File: config.mk
export PLATFORM = ihp-sg13g2
export DESIGN_NAME = arm_sram_arbiter
export DESIGN_NICKNAME = d
export VERILOG_FILES = /design/src/rtl/arm_mem_pkg.sv /design/src/rtl/sram_wait_counter.sv /design/src/rtl/arm_sram_arbiter.sv
export SDC_FILE = /design/constraint.sdc
export NUM_CORES = 1
export LEC_CHECK = 0
export ABC_CLOCK_PERIOD_IN_PS = 1800
export BUFFER_PORTS_ARGS = -buffer_cell sg13g2_buf_4
export CAP_MARGIN = 30
export CORE_MARGIN = 20
export CORE_UTILIZATION = 50
export DETAILED_ROUTE_END_ITERATION = 8
export PLACE_DENSITY = 0.85
export SYNTH_ARGS = -nofsm -noshare
export SYNTH_HDL_FRONTEND = slang
export SYNTH_SLANG_ARGS = --single-unit
File: constraint.sdc
create_clock -name clk -period 1.8 [get_ports clk]
set_input_delay 0.27 -clock clk [delete_from_list [all_inputs] [get_ports clk]]
set_output_delay 0.27 -clock clk [all_outputs]
set_load 0.005 [all_outputs]
File: src/rtl/arm_mem_pkg.sv
// arm_mem_pkg: shared state encoding, grant owners and word width for the ARM SRAM arbiter
package arm_mem_pkg;
   localparam int WORD_W = 32;
   typedef enum logic [1:0] {S_IDLE = 2'd0, S_ACCESS = 2'd1, S_DONE = 2'd2} state_t;
   localparam logic GRANT_IF = 1'b0;
   localparam logic GRANT_MEM = 1'b1;
endpackage

File: src/rtl/sram_wait_counter.sv
// sram_wait_counter: loadable down-counter with zero flag for SRAM wait states
module sram_wait_counter #(
   parameter int W = 4
) (
   input  logic         clk,
   input  logic         rst_n,
   input  logic         load,
   input  logic         dec,
   input  logic [W-1:0] load_val,
   output logic         zero
);
   logic [W-1:0] cnt_q, cnt_d;
   always_comb begin
      cnt_d = load ? load_val : (dec && !zero) ? cnt_q - W'(1) : cnt_q;
   end
   always_ff @(posedge clk) begin
      if (!rst_n) cnt_q <= '0;
      else cnt_q <= cnt_d;
   end
   assign zero = (cnt_q == '0);
endmodule

File: src/rtl/arm_sram_arbiter.sv
// arm_sram_arbiter: shares one multi-cycle SRAM between ARM fetch and MEM stages, MEM first
module arm_sram_arbiter
   import arm_mem_pkg::*;
#(
   parameter int ADDR_W      = 18,
   parameter int WAIT_CYCLES = 3
) (
   input  logic              clk,
   input  logic              rst_n,
   input  logic              if_req,
   input  logic [31:0]       if_addr,
   output logic [31:0]       if_rdata,
   output logic              if_ready,
   input  logic              mem_rd,
   input  logic              mem_wr,
   input  logic [31:0]       mem_addr,
   input  logic [31:0]       mem_wdata,
   output logic [31:0]       mem_rdata,
   output logic              mem_ready,
   output logic              pipe_freeze,
   output logic              if_stall,
   output logic [ADDR_W-1:0] sram_addr,
   output logic [31:0]       sram_wdata,
   input  logic [31:0]       sram_rdata,
   output logic              sram_en,
   output logic              sram_we_n
);
   state_t              state_q, state_d;
   logic                owner_q, owner_d;
   logic                wr_q, wr_d;
   logic [ADDR_W-1:0]   addr_q, addr_d;
   logic [WORD_W-1:0]   wdata_q, wdata_d;
   logic [WORD_W-1:0]   if_rdata_q, if_rdata_d;
   logic [WORD_W-1:0]   mem_rdata_q, mem_rdata_d;
   logic                mem_req, grant, cap, zero;
   logic                unused_addr_bits;
   always_comb begin
      mem_req     = mem_rd | mem_wr;
      grant       = (state_q == S_IDLE) && (mem_req || if_req);
      cap         = (state_q == S_ACCESS) && zero;
      state_d     = (state_q == S_IDLE) ? (grant ? S_ACCESS : S_IDLE) :
                    (state_q == S_ACCESS) ? (zero ? S_DONE : S_ACCESS) : S_IDLE;
      owner_d     = grant ? (mem_req ? GRANT_MEM : GRANT_IF) : owner_q;
      wr_d        = grant ? (mem_req && mem_wr) : wr_q;
      addr_d      = grant ? (mem_req ? mem_addr[ADDR_W+1:2] : if_addr[ADDR_W+1:2]) : addr_q;
      wdata_d     = grant ? mem_wdata : wdata_q;
      if_rdata_d  = (cap && owner_q == GRANT_IF) ? sram_rdata : if_rdata_q;
      mem_rdata_d = (cap && owner_q == GRANT_MEM) ? sram_rdata : mem_rdata_q;
   end
   always_ff @(posedge clk) begin
      if (!rst_n) begin
         state_q     <= S_IDLE;
         owner_q     <= GRANT_IF;
         wr_q        <= 1'b0;
         addr_q      <= '0;
         wdata_q     <= '0;
         if_rdata_q  <= '0;
         mem_rdata_q <= '0;
      end else begin
         state_q     <= state_d;
         owner_q     <= owner_d;
         wr_q        <= wr_d;
         addr_q      <= addr_d;
         wdata_q     <= wdata_d;
         if_rdata_q  <= if_rdata_d;
         mem_rdata_q <= mem_rdata_d;
      end
   end
   sram_wait_counter #(.W(4)) u_wait (
      .clk     (clk),
      .rst_n   (rst_n),
      .load    (grant),
      .dec     (state_q == S_ACCESS),
      .load_val(4'(WAIT_CYCLES - 1)),
      .zero    (zero)
   );
   assign sram_en     = (state_q == S_ACCESS);
   assign sram_we_n   = !(sram_en && wr_q);
   assign sram_addr   = addr_q;
   assign sram_wdata  = wdata_q;
   assign if_ready    = (state_q == S_DONE) && (owner_q == GRANT_IF);
   assign mem_ready   = (state_q == S_DONE) && (owner_q == GRANT_MEM);
   assign if_rdata    = if_rdata_q;
   assign mem_rdata   = mem_rdata_q;
   assign pipe_freeze = mem_req & ~mem_ready;
   assign if_stall    = if_req & ~if_ready;
   assign unused_addr_bits = ^{if_addr[31:ADDR_W+2], if_addr[1:0], mem_addr[31:ADDR_W+2], mem_addr[1:0]};
endmodule

==> flow_summary.json, run 1 <==
{
  "grtUsagemetal4_pct": 0,
  "final_cell_mix": "buf_4 (224), dfrbpq_1 (122), tiehi (122)",
  "violations": "max-fanout violations",
  "wirelength_mm": 24.5,
  "rsz0062_at_grt": "no",
  "seq_area_frac_synth_pct": 55.1,
  "yosys_warnings": 1,
  "die_area_um2": 35100,
  "p_leak_uw": 0.459,
  "postRouteAntennaNets": 0,
  "dp_slack_ns": 0.277,
  "vias_per_cell": 4.92,
  "area_growth_pct": 47.9,
  "setup_slack_ns": 0.440,
  "cp-start-kind": "flop",
  "slew_viol_final": 0,
  "cts_setup_buffers": 0,
  "gr-usage-all-layers_pct": 9.38,
  "start_util_pct": 51.4,
  "worst-endpoint-required_ns": 2.03,
  "clk_path_buf_depth": 3,
  "num_vias": 4883,
  "path_max_fanout": 8,
  "min_path_type": "input pin to flop",
  "antenna_found_initial": 0,
  "syn_area_um2": 10800,
  "cts_tree": "built",
  "skew_ns": 0.00879,
  "synth_cell_types": 27,
  "status": "finished, violations left",
  "path_clk_slew_ns": 0.02,
  "setup_viol": 0,
  "n_tap_cell": 0,
  "drtIter0Drc": 246,
  "grt_busiest_layer": "Metal2",
  "cts_num_sinks": 122,
  "worstMarginPinSlew_ns": 0.274,
  "drive_gt1_share_pct": 36.8,
  "cts_resized": 0,
  "gp_congestion": 0.605,
  "synth.top_cell.area_share_pct": 55.1,
  "rows": 38,
  "avgSynthCellArea_um2": 19.0,
  "fill_cells": 903,
  "relSlewSlack_pct": 89.1,
  "drt_pass1_iterations": 4,
  "global_route.usage.metal2_pct": 23.1,
  "fanout_violations": 1,
  "ir_drop_v": 0.0150,
  "use_metal3_pct": 15.2,
  "root_buffer": "buf_8",
  "drv_cap": 0,
  "power_density_nw_per_um2": 536,
  "cp.arrival_ns": 1.59,
  "finalCoreUtilization_pct": 76.0,
  "whs_ns": 0.0765,
  "wl_per_cell_um": 24.7,
  "worstSetupPathType": "flop to flop",
  "core_um2": 21100,
  "fmax_mhz": 735,
  "first_global_vias": 5183,
  "dp_hpwl_mm": 19.5,
  "layout_min_cycle_time_ns": 1.36,
  "final-hold-violation-count": 0,
  "setup_tns_ns": 0,
  "htree_levels": 5,
  "io_pins": 253,
  "gr-total-overflow": 0,
  "clkLatencyLatePin_ns": 0.36,
  "die_h_um": 187,
  "drcViolationCount": 0,
  "synth_cells": 571,
  "yosysTopAreaCell": "dfrbpq_1",
  "diodes": 0,
  "die_x_um": 187,
  "grt_max_degree": 17,
  "final_nets": 1122,
  "post-route-period-util_pct": 75.6,
  "cts_buffers": 49,
  "end_kind": "flop",
  "grt_pass1_wl_mm": 37.1,
  "io_buffer_count": 224,
  "postCtsHoldBufs": 0,
  "power.total_uw": 8590,
  "synth_area_leaders": "dfrbpq_1 (55%), nand2_1 (5.9%), a21oi_1 (5.6%)",
  "layout_commonest_cell": "buf_4",
  "yosys_register_bits": 122
}
## registers in the layout, indices dropped and copies added, names as in the netlist
| name | count |
|---|---|
| owner_q | 1 |
| u_wait.cnt_q | 4 |
| sram_addr | 18 |
| state_q | 2 |
| wr_q | 1 |
| mem_rdata | 32 |
| sram_wdata | 32 |
| if_rdata | 32 |
## cell usage after synthesis, drive strengths merged
cell / instances
a21oi: 101
and4: 1
or2: 3
nor2b: 6
inv: 3
and2: 1
nor4: 2
nand4: 1
a22oi: 1
o21ai: 23
buf: 43
nor2: 42
nand2: 136
nor3: 2
mux2: 18
nand2b: 65
tiehi: 1
dfrbpq: 122
## critical path, cell delays in order, from the launching register on
cell	delay (ns)
dfrbpq_1	0.18
nand2b_2	0.17
inv_4	0.07
and4_2	0.19
buf_1	0.19
buf_1	0.24
nand2b_1	0.13
a21oi_2	0.07
## final timing paths
| kind | start | end | cells past startpoint | slack [ns] |
|---|---|---|---|---|
| max | state_q[1] | mem_rdata[19] | 7 | 0.44 |
| min | sram_rdata[27] | if_rdata[27] | 3 | 0.08 |
| max reg2reg | state_q[1] | mem_rdata[19] | 7 | 0.44 |
| min reg2reg | wr_q | wr_q | 2 | 0.30 |
## layer usage
metal / share of wire [%] / wire length [um] / vias up
Metal5: 0 / 0 / -
Metal4: 1.2 / 287 / 0
Metal3: 45 / 11100 / 52
Metal2: 54 / 13100 / 2142
Metal1: - / - / 2689
## metrics by stage
stage	std cells	cell area [um2]
2_1_floorplan	692	11700
3_3_place_gp	938	14500
3_5_place_dp	938	14500
4_1_cts	993	16000
5_1_grt	993	16000
6_report	993	16000
## cell type report
type,instances,area (um2),share of cell area (%)
inverter,3,21.8,0.136
multi-input combinational,402,3880,24.2
sequential,122,5980,37.3
clock inverter,6,32.7,0.204
tie,122,885,5.52
clock buffer,49,1500,9.38
timing repair buffer,289,3730,23.3
## report_power, final
part | switching (uW) | internal (uW)
Combinational | 413 | 489
Sequential | 78.2 | 3940
Clock | 1030 | 2640
## logic make-up (layout without fill, tap and decap cells)
kind of cell	Yosys count	after routing	share of synthesized area [%]
AOI/OAI and AO/OA	125	125	12.2
muxes	18	18	3.01
DFF	122	122	55.1
other	1	122	0.0670
and+or+nand+nor	259	259	20.6
buffers and inverters	46	347	9.02
No activity file was read; power rests on OpenSTA's default activity.
==> run 2: changes to the inputs <==
--- a/config.mk
+++ b/config.mk
@@ -5,7 +5,7 @@
 export SDC_FILE = /design/constraint.sdc
 export NUM_CORES = 1
 export LEC_CHECK = 0
-export ABC_CLOCK_PERIOD_IN_PS = 1800
+export ABC_CLOCK_PERIOD_IN_PS = 1300
 export BUFFER_PORTS_ARGS = -buffer_cell sg13g2_buf_4
 export CAP_MARGIN = 30
 export CORE_MARGIN = 20
==> constraint.sdc (replaced) <==
create_clock -name clk -period 1.3 [get_ports clk]
set_input_delay 0.195 -clock clk [delete_from_list [all_inputs] [get_ports clk]]
set_output_delay 0.195 -clock clk [all_outputs]
set_load 0.005 [all_outputs]
==> flow_summary.json, run 2 (synthesized netlist as in run 1, its figures left out) <==
{
  "drv_cap": 0,
  "clk_path_buf_depth": 3,
  "rows": 38,
  "relSlewSlack_pct": 91.1,
  "root_buffer": "buf_8",
  "postRouteAntennaNets": 0,
  "diodes": 0,
  "setup_viol": 0,
  "cp.arrival_ns": 1.03,
  "dpl_cell_area_um2": 14700,
  "dp_slack_ns": 0.0871,
  "power.total_uw": 12100,
  "layout_min_cycle_time_ns": 1.22,
  "gp_congestion": 0.609,
  "instances_no_fill": 1048,
  "status": "finished, violations left",
  "critPathTopFamily": "simple AND/OR/NAND/NOR gates",
  "path_max_fanout": 3,
  "final_cell_mix": "buf_4 (225), dfrbpq_1 (122), tiehi (122)",
  "critPathBufInv": 1,
  "fanout_violations": 1,
  "cpMostUsedCell": "nor2b_1",
  "area_growth_pct": 56.8,
  "worstMarginPinSlew_ns": 0.223,
  "switching_share_pct": 18.3,
  "power_density_nw_per_um2": 713,
  "final-hold-violation-count": 0,
  "multiInputGateArea_um2": 3880,
  "seq_power_share_pct": 45.9,
  "crit_slowest_cell": "dfrbpq_1",
  "setup_tns_ns": 0,
  "fmax_mhz": 816,
  "cts_buffers": 49,
  "die_area_um2": 35100,
  "antenna_found_initial": 0,
  "cts_resized": 0,
  "min_path_type": "input pin to flop",
  "final_cell_area_um2": 17000,
  "switching_power_uw": 2220,
  "ir_drop_v": 0.0141,
  "wl_per_cell_um": 26.4,
  "cp-start-kind": "flop",
  "num_vias": 5295,
  "fill_cells": 779,
  "grt_pass1_wl_mm": 41.0,
  "worst-endpoint-required_ns": 1.11,
  "clkLatencyLatePin_ns": 0.36,
  "wirelength_mm": 27.7,
  "cell_internal_pwr_uw": 9900,
  "n_tap_cell": 0,
  "io_pins": 253,
  "p_leak_uw": 0.434,
  "dp_hpwl_mm": 19.6,
  "dp_cells": 943,
  "drcViolationCount": 0,
  "vias_per_cell": 5.05,
  "final_nets": 1177,
  "first_global_vias": 5555,
  "path_cells": "nor2b_1 -> nor2b_1 -> nor2b_1 -> buf_4",
  "power_frac_comb_pct": 11.8,
  "final-seq-area_um2": 5980,
  "die_h_um": 187,
  "slew_viol_final": 0,
  "drtIter0Drc": 286,
  "gr-total-overflow": 0,
  "drive_gt1_share_pct": 36.1,
  "skew_ns": 0.00463,
  "violations": "max-fanout violations",
  "start_util_pct": 51.4,
  "htree_levels": 5,
  "layout_commonest_cell": "buf_4",
  "end_kind": "output pin",
  "pwr-share-clk_pct": 42.3,
  "post-route-period-util_pct": 94.2,
  "core_um2": 21100,
  "die_x_um": 187,
  "drt_pass1_iterations": 4,
  "gr-usage-all-layers_pct": 10.3,
  "cts_tree": "built",
  "path_clk_slew_ns": 0.02,
  "setup_slack_ns": 0.0750,
  "grt_max_degree": 17,
  "io_buffer_count": 224,
  "worstSetupPathType": "flop to output pin",
  "cts_num_sinks": 122,
  "slowest_delay_ns": 0.19
}
run 2: cell count changes in the layout (fill, tap and decap cells not counted):
cell,before,now
buf_1,59,53
buf_2,6,11
buf_4,224,225
buf_8,33,40
dlygate4sd3_1,0,48
run 2: layer usage:
metal   track usage [%]  vias to the layer above  wire length [um]  share of wire, %
Metal1                -                     2793                 -                 -
Metal2             26.9                     2388             15200                55
Metal3             15.6                      112             11700                42
Metal4            0.202                        2               817               3.0
Metal5                0                        -                 2            0.0072
run 2: worst paths after layout:
| path | slack (ns) | to | start | depth (start not counted) |
|---|---|---|---|---|
| max | 0.08 | if_stall | state_q[1] | 4 |
| min reg2reg | 0.30 | sram_wdata[6] | sram_wdata[6] | 2 |
| min | 0.009 | mem_rdata[20] | sram_rdata[20] | 3 |
| max reg2reg | 0.12 | mem_rdata[9] | state_q[1] | 7 |
run 2: through the flow:
step / hold WS [ns] / utilization (%)
4_1_cts: 0.0000246 / 80.4
3_5_place_dp: 0.290 / 69.5
2_1_floorplan: 0.276 / -
5_1_grt: -0.00196 / 80.6
6_report: 0.00876 / 80.6
3_3_place_gp: 0.287 / 69.5
run 2: final cells by class:
type,instances,share of cell area (%)
flip-flops and latches,122,35.2
clock inverters,6,0.192
inverters,3,0.128
repair buffers,344,27.6
multi-input cells,402,22.8
clock buffers,49,8.85
tie cells,122,5.21
run 2: worst reg2reg max path, delay by kind of cell (launching register included):
family / cells / stage delay [ns]
buffers and inverters: 3 / 0.31
AOI/OAI and AO/OA: 1 / 0.06
DFF: 1 / 0.18
and+or+nand+nor: 3 / 0.50
run 2: power by group through the flow:
stage               logic, uW  registers (uW)  clock network (uW)
detailed placement       1300            5600                   0
global route             1550            5590                5360
CTS                      1400            5560                5130
floorplan                 750            5570                   0
finish                   1430            5570                5130
global placement         1280            5580                   0
run 2: repair_timing:
action,CTS,global route
setup endpoints to repair,0,8
setup buffers,0,2
endpoints found under the hold margin,57,1
hold buffers,47,1
